### config.mk
export PLATFORM = asap7
export DESIGN_NAME = mem_stage_sequencer
export DESIGN_NICKNAME = d
export VERILOG_FILES = /design/src/rtl/mem_stage_sequencer.sv
export SDC_FILE = /design/constraint.sdc
export NUM_CORES = 1
export LEC_CHECK = 0
export BUFFER_PORTS_ARGS = -buffer_cell BUFx2_ASAP7_75t_R
export CORE_MARGIN = 3
export CORE_UTILIZATION = 45
export CORNER = BC
export DETAILED_ROUTE_END_ITERATION = 16
export GPL_TIMING_DRIVEN = 0
export PLACE_DENSITY = 0.7
export SYNTH_ARGS = -nofsm -noshare
export SYNTH_HDL_FRONTEND = slang
export SYNTH_SLANG_ARGS = --single-unit
### constraint.sdc
# times in ps, capacitances in fF
create_clock -name clk -period 340 [get_ports clk]
set_input_delay 102 -clock clk [delete_from_list [all_inputs] [get_ports clk]]
set_output_delay 102 -clock clk [all_outputs]
set_load 2 [all_outputs]
### src/rtl/mem_stage_sequencer.sv
// MEM-stage data-memory sequencer: single (LDR/STR/LDB/STB) and two-step (LDI/STI) dcache accesses.
// Optional MEM_TIMEOUT_EN adds a per-access response timeout with a sticky err_out flag.
module mem_stage_sequencer #(
  parameter int unsigned WIDTH          = 16,
  parameter int unsigned TIMEOUT_CYCLES = 255
) (
  input  logic             clk,
  input  logic             rst,
  input  logic             valid_in,
  input  logic             mem_read,
  input  logic             mem_write,
  input  logic             indirect_enable,
  input  logic [1:0]       mem_byte_enable,
  input  logic [WIDTH-1:0] addr_in,
  input  logic [WIDTH-1:0] wdata_in,
  input  logic             dmem_resp,
  input  logic [WIDTH-1:0] dmem_rdata,
  output logic             dmem_read,
  output logic             dmem_write,
  output logic [WIDTH-1:0] dmem_address,
  output logic [WIDTH-1:0] dmem_wdata,
  output logic [1:0]       dmem_byte_enable,
  output logic             stall_out,
  output logic             done_out,
  output logic [WIDTH-1:0] rdata_out,
  output logic             err_out
);

  typedef enum logic [2:0] {IDLE, IND, RD, WR, DONE} state_t;

  state_t           state;
  logic [WIDTH-1:0] wdata_q;
  logic [1:0]       be_q;
  logic             st_q;
  logic             accept;

  // Word accesses are halfword-aligned; byte accesses keep the full address.
  function automatic logic [WIDTH-1:0] align(input logic [WIDTH-1:0] a, input logic [1:0] be);
    return (be == 2'b11) ? {a[WIDTH-1:1], 1'b0} : a;
  endfunction

  assign accept = valid_in & (mem_read | mem_write | indirect_enable);

  // Stall is raised in the accepting cycle itself so EX/MEM holds the instruction.
  assign stall_out = (state == IND) || (state == RD) || (state == WR) ||
                     ((state == IDLE) && accept);

`ifdef MEM_TIMEOUT_EN
  localparam int unsigned CNT_W = 8;
  localparam logic [CNT_W-1:0] TIMEOUT_LAST = CNT_W'(TIMEOUT_CYCLES - 1);
  logic [CNT_W-1:0] wait_cnt;
  logic             err_q;
  assign err_out = err_q;
`else
  assign err_out = 1'b0;
`endif

  always_ff @(posedge clk or posedge rst) begin
    if (rst) begin
      state            <= IDLE;
      wdata_q          <= '0;
      be_q             <= '0;
      st_q             <= 1'b0;
      dmem_read        <= 1'b0;
      dmem_write       <= 1'b0;
      dmem_address     <= '0;
      dmem_wdata       <= '0;
      dmem_byte_enable <= '0;
      done_out         <= 1'b0;
      rdata_out        <= '0;
`ifdef MEM_TIMEOUT_EN
      wait_cnt         <= '0;
      err_q            <= 1'b0;
`endif
    end else begin
      done_out <= 1'b0;
      case (state)
        IDLE: begin
          if (accept) begin
            wdata_q <= wdata_in;
            be_q    <= mem_byte_enable;
            st_q    <= mem_write & ~mem_read;
`ifdef MEM_TIMEOUT_EN
            wait_cnt <= '0;
`endif
            if (indirect_enable) begin
              state            <= IND;
              dmem_read        <= 1'b1;
              dmem_address     <= align(addr_in, 2'b11);
              dmem_byte_enable <= 2'b11;
            end else if (mem_read) begin
              state            <= RD;
              dmem_read        <= 1'b1;
              dmem_address     <= align(addr_in, mem_byte_enable);
              dmem_byte_enable <= mem_byte_enable;
            end else begin
              state            <= WR;
              dmem_write       <= 1'b1;
              dmem_address     <= align(addr_in, mem_byte_enable);
              dmem_wdata       <= wdata_in;
              dmem_byte_enable <= mem_byte_enable;
            end
          end
        end
        IND: begin
          // Pointer returned: the final access targets it directly.
          if (dmem_resp) begin
            dmem_address     <= align(dmem_rdata, be_q);
            dmem_byte_enable <= be_q;
`ifdef MEM_TIMEOUT_EN
            wait_cnt <= '0;
`endif
            if (st_q) begin
              state      <= WR;
              dmem_read  <= 1'b0;
              dmem_write <= 1'b1;
              dmem_wdata <= wdata_q;
            end else begin
              state <= RD;
            end
          end
        end
        RD: begin
          if (dmem_resp) begin
            rdata_out <= dmem_rdata;
            dmem_read <= 1'b0;
            done_out  <= 1'b1;
            state     <= DONE;
          end
        end
        WR: begin
          if (dmem_resp) begin
            dmem_write <= 1'b0;
            done_out   <= 1'b1;
            state      <= DONE;
          end
        end
        DONE: state <= IDLE;
        default: state <= IDLE;
      endcase
`ifdef MEM_TIMEOUT_EN
      // Abandon an access the dcache never answers; loads return zero.
      if (((state == IND) || (state == RD) || (state == WR)) && !dmem_resp) begin
        if (wait_cnt == TIMEOUT_LAST) begin
          err_q      <= 1'b1;
          dmem_read  <= 1'b0;
          dmem_write <= 1'b0;
          done_out   <= 1'b1;
          state      <= DONE;
          if ((state == RD) || ((state == IND) && !st_q)) rdata_out <= '0;
        end else begin
          wait_cnt <= wait_cnt + CNT_W'(1);
        end
      end
`endif
    end
  end

endmodule

==> key figures, run 1 <==
CTS
  • CTS tree: built
  • Clk pin slew, worst setup/hold paths: 18 ps
  • CTS Hold Buffers Added: 0
  • Postcts setup bufs: 0
  • Clock buffer count from CTS: 9
  • CTS max path bufs: 2
  • CTS root buffer: BUFx4
  • Clock latency on the worst-skew pair: 48 ps
  • Sink Count: 75
  • H-tree depth: 3
  • CTS-repair resized insts: 0

STA
  • Fin crit period: 289.3 ps
  • Final period util: 0.8510
  • Worst-Margin Slew: 127.7 ps
  • Final hold slack: 38.41 ps
  • Setup tns final: 0 ps
  • Relative slew slack: 0.6010
  • F_max: 3.456 GHz
  • Worst Slack Setup Final: 50.65 ps
  • Final Skew: 2.913 ps
  • Final Hold Viols: 0
  • Max-slew violations: 0
  • Final setup viols: 0
  • RSZ-0062 raised after global routing: no

GRT
  • Global-route usage over all layers: 0.06047
  • First-pass GRT wire length: 2372 um
  • Total grt overflow: 0
  • Number of global-route vias before repair: 4,217
  • Largest net degree at the start of global routing: 42

Power
  • Worst IR Drop VDD: 6.140 mV
  • PD cells: 26,290 nW/um2
  • Leakage: 37.13 nW

Place
  • HPWL after DPL: 1247 um
  • Port Buffer Count: 109
  • Post-Place Worst Slack: 50.35 ps
  • Placed Area: 75.29 um2
  • Gpl congestion: 0.5256

Worst setup path
  • Critical Path Sink Type: primary output
  • Crit path required time: 238 ps
  • Kind of critical path: in2out
  • Reg2Reg Depth: 7
  • Arrival time worst endpoint: 187 ps
  • Critical Path Start Type: input pin
  • Crit path max fanout: 6

Die
  • Core Area: 131.7 um2
  • I/O pins: 112
  • Initial Utilization: 0.4658
  • Die H: 17.67 um
  • Die area: 312.3 um2
  • Die width: 17.67 um
  • Rows: 42

Synthesis
  • Synth Instances: 419
  • Yosys cell types: 30
  • Sequential area share after synthesis: 0.4636
  • Cell accounting for the most synthesized area: DFFASRHQNx1
  • Area contributors post-synth: DFFASRHQNx1, OA21x2, OA31x2
  • Ys async rst share: 1.000
  • Average size of a mapped cell: 0.1464 um2
  • YS warnings: 1
  • Synth top area share: 0.4636
  • Yosys reg bits: 75
  • Syn Std Cell Area: 61.32 um2
  • Synth Flop Type: DFFASRHQNx1

Layout
  • Synth-to-layout area growth: 25.89%
  • Diodes inserted: 0
  • Most common cell after layout, fill and taps aside: BUFx2
  • Fill count: 739
  • Final std cell area, no fill: 77.20 um2
  • Share of layout cells above drive strength 1: 0.4200
  • Finished Core Util: 0.5864
  • Layout Nets: 671
  • Most frequent cells in the layout: BUFx2, INVx1, DFFASRHQNx1, TIEHIx1, OA21x2

Worst hold path
  • Hold Path Class: reg2reg
  • Hold path cells: 1

Detailed routing
  • Drt pass-1 iters: 3
  • DR vias: 4,552
  • Drt first-iter violations: 127
  • Via-to-Cell Ratio: 6.475
  • WL/cell: 2.263 um
  • Final ANT Viol Nets: 0
  • WL final: 1591 um
  • Remaining design rule violation count: 0

Outcome
  • Status: finished clean

Flow run
  • Max cap viols: 0
[cell usage after synthesis (2+ instances only)]
cell / instances
NOR2x1: 3
AOI21x1: 17
DFFASRHQNx1: 75
BUFx4f: 2
AND3x1: 23
OR5x1: 2
OA31x2: 18
AO21x1: 19
OR3x1: 3
OAI21x1: 4
NAND2x2: 2
OA211x2: 5
BUFx3: 5
INVx1: 77
AND2x2: 4
BUFx6f: 6
NAND2x1: 39
BUFx2: 19
AO221x1: 19
OA21x2: 67
[final timing paths]
path	start	end	slack, ps
hold reg to reg	dmem_byte_enable[0]$_DFFE_PP0P_	dmem_byte_enable[0]$_DFFE_PP0P_	38
hold / removal	dmem_byte_enable[0]$_DFFE_PP0P_	dmem_byte_enable[0]$_DFFE_PP0P_	38
max in group asynchronous	rst	st_q$_DFFE_PP0P_	195
min in group asynchronous	rst	dmem_address[1]$_DFFE_PP0P_	74
setup reg to reg	state[2]$_DFFE_PP0P_	dmem_wdata[15]$_DFFE_PP0P_	139
setup / recovery	indirect_enable	stall_out	51
[critical path, cell delays in order]
cell and delay, ps:
BUFx3 15, OA31x2 33, OA21x2 20, BUFx2 15
[registers in the layout (all words and copies together), names as in the netlist, 2 cells and up]
signal and flops:
dmem_address 16, be_q 2, rdata_out 16, wdata_q 16, dmem_byte_enable 2, state 3
dmem_wdata 16
[per-stage QoR]
step	power [W]	cells
floorplan	0.001547	493
global route	0.002111	703
finish	0.002030	703
detailed placement	0.001802	687
global placement	0.001792	686
CTS	0.002049	703
[routing by layer]
metal  global-route usage  routed length, um  vias to the layer above
M5                0.02669                 94                        0
M1                      -                  -                     1711
M3                 0.1036                657                      322
M7                      0                  0                        -
M6                      0                  0                        0
M2                 0.1269                583                     2456
M4                0.04274                256                       63
[cell type report]
cell class / instances / area (um2) / share of cell area
clock buffer: 12 / 1.560 / 0.02021
timing repair buffer: 110 / 8.267 / 0.1071
inverter: 77 / 3.383 / 0.04381
sequential: 75 / 28.43 / 0.3683
tie: 76 / 3.324 / 0.04306
tap: 84 / 2.449 / 0.03173
buffer: 33 / 3.193 / 0.04136
clock inverter: 4 / 0.3499 / 0.004533
multi-input combinational: 232 / 26.24 / 0.3399
[power breakdown]
part	switching (W)	internal (W)	leakage (nW)
Sequential	0.0000941	0.000583	9.18
Combinational	0.000569	0.000536	26.4
Clock	0.000125	0.000123	1.55
Total	0.000788	0.00124	37.1
[kinds of logic after synthesis]
group           synth area share
other cells             0.001427
simple gates              0.1282
flops                     0.4636
compound gates            0.2998
buf+inv                   0.1070
(Power assumes the default switching activity.)
==> run 2: changes to the inputs <==
--- a/config.mk
+++ b/config.mk
@@ -5,6 +5,7 @@
 export SDC_FILE = /design/constraint.sdc
 export NUM_CORES = 1
 export LEC_CHECK = 0
+export ABC_AREA = 1
 export BUFFER_PORTS_ARGS = -buffer_cell BUFx2_ASAP7_75t_R
 export CORE_MARGIN = 3
 export CORE_UTILIZATION = 45
==> run 2 against run 1 <==
- total power fell by 3.5%
- wire length is 6.2% lower
- combinational power shrank 4%
- first-iteration DRC count down 43%
- global-route usage shrank 0.15 points
- area after synthesis fell by 4.7%
- register-to-register slack worse by 40 ps
- sequential power fell by 5.0%
- setup slack lost 5.3 ps
- sequential share of layout area grew 1.3 points
- critical path type unchanged
==> key figures, run 2 <==
Outcome
  • Status: finished clean

Worst setup path
  • R2r setup slk: 98 ps
  • Reg2Reg Depth: 8
  • R2r startpoint: state[1]$_DFFE_PP0P_
  • Crit-path slowest cell: AOI21x1
  • Kind of critical path: in2out
  • CP peak stage delay: 25 ps
  • CP dominant cell by count: BUFx2
  • Crit path required time: 238 ps
  • Worst setup path endpoint: stall_out
  • Reg2Reg Capture Point: dmem_wdata[15]$_DFFE_PP0P_
  • Arrival time worst endpoint: 193 ps
  • Critical Path Start Type: input pin
  • Crit path cell chain: BUFx2 > NOR2x1 > AOI21x1 > AO21x1 > BUFx2
  • Critical Path Sink Type: primary output
  • Crit path max fanout: 4
  • Worst Setup SP: indirect_enable

Die
  • Core Area: 125.5 um2
  • Die width: 17.40 um
  • Rows: 41
  • Initial Utilization: 0.4657
  • Die H: 17.40 um
  • Die area: 302.7 um2
  • I/O pins: 112

Detailed routing
  • Drt first-iter violations: 73
  • M3 WL: 603 um
  • Via-to-Cell Ratio: 6.025
  • WL final: 1493 um
  • DR vias: 4,368
  • Routed length on M4: 163 um
  • Final ANT Viol Nets: 0
  • Remaining design rule violation count: 0
  • WL/cell: 2.059 um
  • WL M2: 528 um
  • Drt pass-1 iters: 4

Power
  • PD cells: 26,250 nW/um2
  • Worst IR Drop VDD: 5.977 mV
  • Pwr Total: 0.001959 W
  • Leakage: 33.21 nW

Place
  • HPWL after DPL: 1204 um
  • Post-Place Worst Slack: 45.95 ps
  • Gpl congestion: 0.5508
  • Port Buffer Count: 109

Synthesis
  • Yosys reg bits: 75
  • Ys async rst share: 1.000
  • Area contributors post-synth: DFFASRHQNx1, AO21x1, NOR2x1
  • XOR/XNOR Fraction of Synth Area: 0
  • Yosys cell types: 22
  • Cell accounting for the most synthesized area: DFFASRHQNx1
  • Synth Flop Type: DFFASRHQNx1
  • Sequential area share after synthesis: 0.4863
  • Simple-gate portion of the synthesized area: 0.1860
  • Main combinational cell family by area after synthesis: compound AO/OA/AOI/OAI gates
  • Count leader, synth: AO21x1
  • Complex-gate fraction of the synthesized area: 0.2277
  • Average size of a mapped cell: 0.1323 um2
  • Syn Std Cell Area: 58.47 um2
  • Synth top area share: 0.4863
  • Adder-Cell Fraction of Synth Area: 0
  • Commonest cells post-synth: AO21x1, INVx1, DFFASRHQNx1, NOR2x1, OAI21x1
  • Synth Instances: 442
  • YS warnings: 1

GRT
  • Global-route usage over all layers: 0.05897
  • Total grt overflow: 0
  • Largest net degree at the start of global routing: 32
  • Number of global-route vias before repair: 4,136
  • First-pass GRT wire length: 2220 um

Layout
  • Most frequent cells in the layout: BUFx2, AO21x1, INVx1
  • Diodes inserted: 0
  • Fill count: 721
  • Synth-to-layout area growth: 27.68%
  • FF/Latch Area: 28.43 um2
  • Most common cell after layout, fill and taps aside: BUFx2
  • Multi-input gate area: 24.19 um2
  • Layout Nets: 695
  • Share of layout cells above drive strength 1: 0.2768

STA
  • Final setup viols: 0
  • Fin crit period: 294.6 ps
  • Final Skew: 2.892 ps
  • Worst-Margin Slew: 79.08 ps
  • F_max: 3.394 GHz
  • Relative slew slack: 0.7529
  • Worst Slack Setup Final: 45.36 ps
  • Final period util: 0.8666
  • RSZ-0062 raised after global routing: no
  • Final Hold Viols: 0
  • Max-slew violations: 0
  • Setup tns final: 0 ps

CTS
  • CTS-repair resized insts: 0
  • CTS Hold Buffers Added: 0
  • CTS tree: built
  • H-tree depth: 3
  • Postcts setup bufs: 0
  • CTS max path bufs: 2
  • CTS root buffer: BUFx4
  • Clock buffer count from CTS: 9
  • Clk pin slew, worst setup/hold paths: 17 ps
  • Sink Count: 75
  • Clock latency on the worst-skew pair: 47 ps

Worst hold path
  • Hold Path Class: reg2reg

Flow run
  • Max cap viols: 0
## run 2: cell count changes in the layout (fill, tap and decap cells not counted), sizes merged, moves of 5 or more
cell,previous run,this run
AO21,19,92
NAND2,41,19
AOI21,17,1
AND3,23,5
NOR2,3,76
AO221,19,0
OA31,18,0
OAI21,4,39
OA211,5,0
AND2,5,17
OA21,67,3
## run 2: logic make-up (layout without fill, tap and decap cells)
logic type / count (synthesis) / in the layout
AOI/OAI and AO/OA: 137 / 137
and+or+nand+nor: 120 / 120
buffers and inverters: 108 / 235
DFF: 75 / 75
other: 2 / 76
## run 2: layout make-up
class,count,area share
clock buffer,16,0.02617
inverter,84,0.04941
tie,76,0.04453
sequential,75,0.3809
timing repair buffer,111,0.1150
buffer,24,0.02793
multi-input combinational,257,0.3240
tap,82,0.03203
## run 2: critical path: cells and delay by family
family	cells	cell delay (ps)
AO/OA/AOI/OAI	2	43
AND/OR/NAND/NOR	1	17
buffers and inverters	2	29
## run 2: report_power, final
group          switching (W)  leakage [nW]  internal (W)  total [W]
registers          0.0000860          8.54      0.000557   0.000643
logic               0.000607          23.1      0.000458    0.00106
clock network       0.000112          1.58      0.000140   0.000252
## run 2: routing by layer
metal,vias to the layer above,track usage
M3,261,0.09835
M4,118,0.02900
M2,2305,0.1189
M5,2,0.04862
M6,0,0
M1,1682,-
M7,-,0
## run 2: through the flow
stage,instances,area (um2),util,hold WS [ps]
3_5_place_dp,709,72.70,0.5791,41.31
2_1_floorplan,516,61.70,-,38.97
6_report,725,74.65,0.5947,41.28
3_3_place_gp,707,72.04,0.5739,40.52
5_1_grt,725,74.65,0.5947,43.80
4_1_cts,725,74.65,0.5947,41.74
## run 2: worst min-delay path by stage
stage                     start          endpoint  slack, ps  depth (start not counted)
5_1_grt        st_q$_DFFE_PP0P_  st_q$_DFFE_PP0P_         44                          1
2_1_floorplan  st_q$_DFFE_PP0P_  st_q$_DFFE_PP0P_         39                          1
6_report       st_q$_DFFE_PP0P_  st_q$_DFFE_PP0P_         41                          1
3_3_place_gp   st_q$_DFFE_PP0P_  st_q$_DFFE_PP0P_         41                          1
4_1_cts        st_q$_DFFE_PP0P_  st_q$_DFFE_PP0P_         42                          1
3_5_place_dp   st_q$_DFFE_PP0P_  st_q$_DFFE_PP0P_         41                          1
==> run 3: changes to the inputs <==
--- a/config.mk
+++ b/config.mk
@@ -7,7 +7,6 @@
 export LEC_CHECK = 0
 export ABC_AREA = 1
 export BUFFER_PORTS_ARGS = -buffer_cell BUFx2_ASAP7_75t_R
-export CORE_MARGIN = 3
 export CORE_UTILIZATION = 45
 export CORNER = BC
 export DETAILED_ROUTE_END_ITERATION = 16
==> run 3 against run 2 <==
- total power fell by 1.9%
- first-iteration DRC count up 1.4%
- global-route usage up 3.2 points
- setup slack worse by 0.76 ps
- die area shrank 41%
- clock power fell by 12%
- non-clock buffer count decreased by 1
- final cell count shrank 0.14%
- sequential cell count did not move
- via count barely moved
- fmax decreased by 0.26%
- critical path type unchanged
==> key figures, run 3 (synthesis results as in run 2) <==
Outcome
  • Status: finished clean

Die
  • Die area: 179.5 um2
  • Rows: 41
  • I/O pins: 112
  • Initial Utilization: 0.4657
  • Die width: 13.40 um
  • Die H: 13.40 um
  • Core Area: 125.5 um2

Place
  • Gpl congestion: 0.5712
  • HPWL after DPL: 976.1 um
  • Post-Place Worst Slack: 45.34 ps
  • Port Buffer Count: 109
  • Placed cell count: 708

Detailed routing
  • WL/cell: 1.729 um
  • Drt first-iter violations: 74
  • Final ANT Viol Nets: 0
  • M3 WL: 564 um
  • Remaining design rule violation count: 0
  • Routed length on M4: 113 um
  • WL final: 1252 um
  • WL M2: 482 um
  • Via-to-Cell Ratio: 6.039
  • DR vias: 4,372
  • Drt pass-1 iters: 4

CTS
  • Sink Count: 75
  • Postcts setup bufs: 0
  • CTS tree: built
  • H-tree depth: 3
  • Clock latency on the worst-skew pair: 47 ps
  • CTS-repair resized insts: 0
  • Clock buffer count from CTS: 9
  • CTS root buffer: BUFx4
  • CTS max path bufs: 2
  • CTS Hold Buffers Added: 0
  • Clk pin slew, worst setup/hold paths: 16 ps

Layout
  • Fill count: 701
  • Finished Core Util: 0.5900
  • Most common cell after layout, fill and taps aside: BUFx2
  • Diodes inserted: 0
  • Most frequent cells in the layout: BUFx2, AO21x1, INVx1
  • Share of layout cells above drive strength 1: 0.2757
  • Synth-to-layout area growth: 26.68%
  • Layout Nets: 694
  • Filler-free cell count of the finished design: 724

GRT
  • First-pass GRT wire length: 2058 um
  • Largest net degree at the start of global routing: 42
  • Number of global-route vias before repair: 4,298
  • Global-route usage over all layers: 0.09052
  • Total grt overflow: 0

Flow run
  • Max cap viols: 0

STA
  • Final period util: 0.8688
  • Final Hold Viols: 0
  • Final setup viols: 0
  • Final Skew: 3.115 ps
  • Setup tns final: 0 ps
  • Relative slew slack: 0.6102
  • Max-slew violations: 0
  • RSZ-0062 raised after global routing: no
  • Worst Slack Setup Final: 44.59 ps
  • Worst-Margin Slew: 124.7 ps
  • Fin crit period: 295.4 ps
  • F_max: 3.385 GHz

Worst hold path
  • Hold Path Class: reg2reg

Worst setup path
  • Kind of critical path: in2out
  • Critical Path Start Type: input pin
  • Crit path max fanout: 4
  • Critical Path Sink Type: primary output
  • Crit path required time: 238 ps
  • Arrival time worst endpoint: 193 ps

Power
  • PD cells: 25,950 nW/um2
  • Pwr Total: 0.001922 W
  • Worst IR Drop VDD: 5.743 mV
  • Leakage: 32.59 nW
-- run 3: report_power, final --
| group | switching [W] | internal (W) |
|---|---|---|
| Combinational | 0.000601 | 0.000456 |
| Sequential | 0.0000861 | 0.000557 |
| Clock | 0.000110 | 0.000112 |
| Total | 0.000796 | 0.00113 |
-- run 3: stage by stage --
step | hold WS (ps) | instance area, um2
final | 41.44 | 74.07
after global placement | 40.55 | 72.04
after CTS | 41.33 | 74.07
after floorplan | 38.97 | 61.70
after global routing | 42.66 | 74.07
after detailed placement | 40.92 | 72.38
-- run 3: worst paths after layout --
path	slack, ps	from	depth (start not counted)	endpoint
setup reg to reg	103	state[1]$_DFFE_PP0P_	8	dmem_wdata[15]$_DFFE_PP0P_
hold reg to reg	41	st_q$_DFFE_PP0P_	1	st_q$_DFFE_PP0P_
min in group asynchronous	80	rst	2	dmem_address[6]$_DFFE_PP0P_
max in group asynchronous	183	rst	3	wdata_q[11]$_DFFE_PP0P_
setup / recovery	45	indirect_enable	5	stall_out
hold / removal	41	st_q$_DFFE_PP0P_	1	st_q$_DFFE_PP0P_
-- run 3: cell type report --
cell class | count | area, um2 | share of cell area
tie cells | 76 | 3.324 | 0.04488
repair buffers | 110 | 8.267 | 0.1116
clock buffers | 15 | 1.618 | 0.02185
well taps | 82 | 2.391 | 0.03228
clock inverters | 1 | 0.07290 | 0.0009843
plain buffers | 24 | 2.085 | 0.02815
multi-input cells | 257 | 24.19 | 0.3266
flip-flops and latches | 75 | 28.43 | 0.3839
inverters | 84 | 3.689 | 0.04980
-- run 3: worst max-delay path, stage by stage --
cell and delay [ps]:
BUFx2 14, NOR2x1 18, AOI21x1 25, AO21x1 19, BUFx2 15
-- run 3: layer usage --
metal,track usage,vias to the layer above,share of wire
M4,0.02630,91,0.090
M7,0,-,0
M5,0.04844,0,0.073
M1,-,1680,-
M6,0,0,0
M3,0.1655,307,0.45
M2,0.2096,2294,0.38
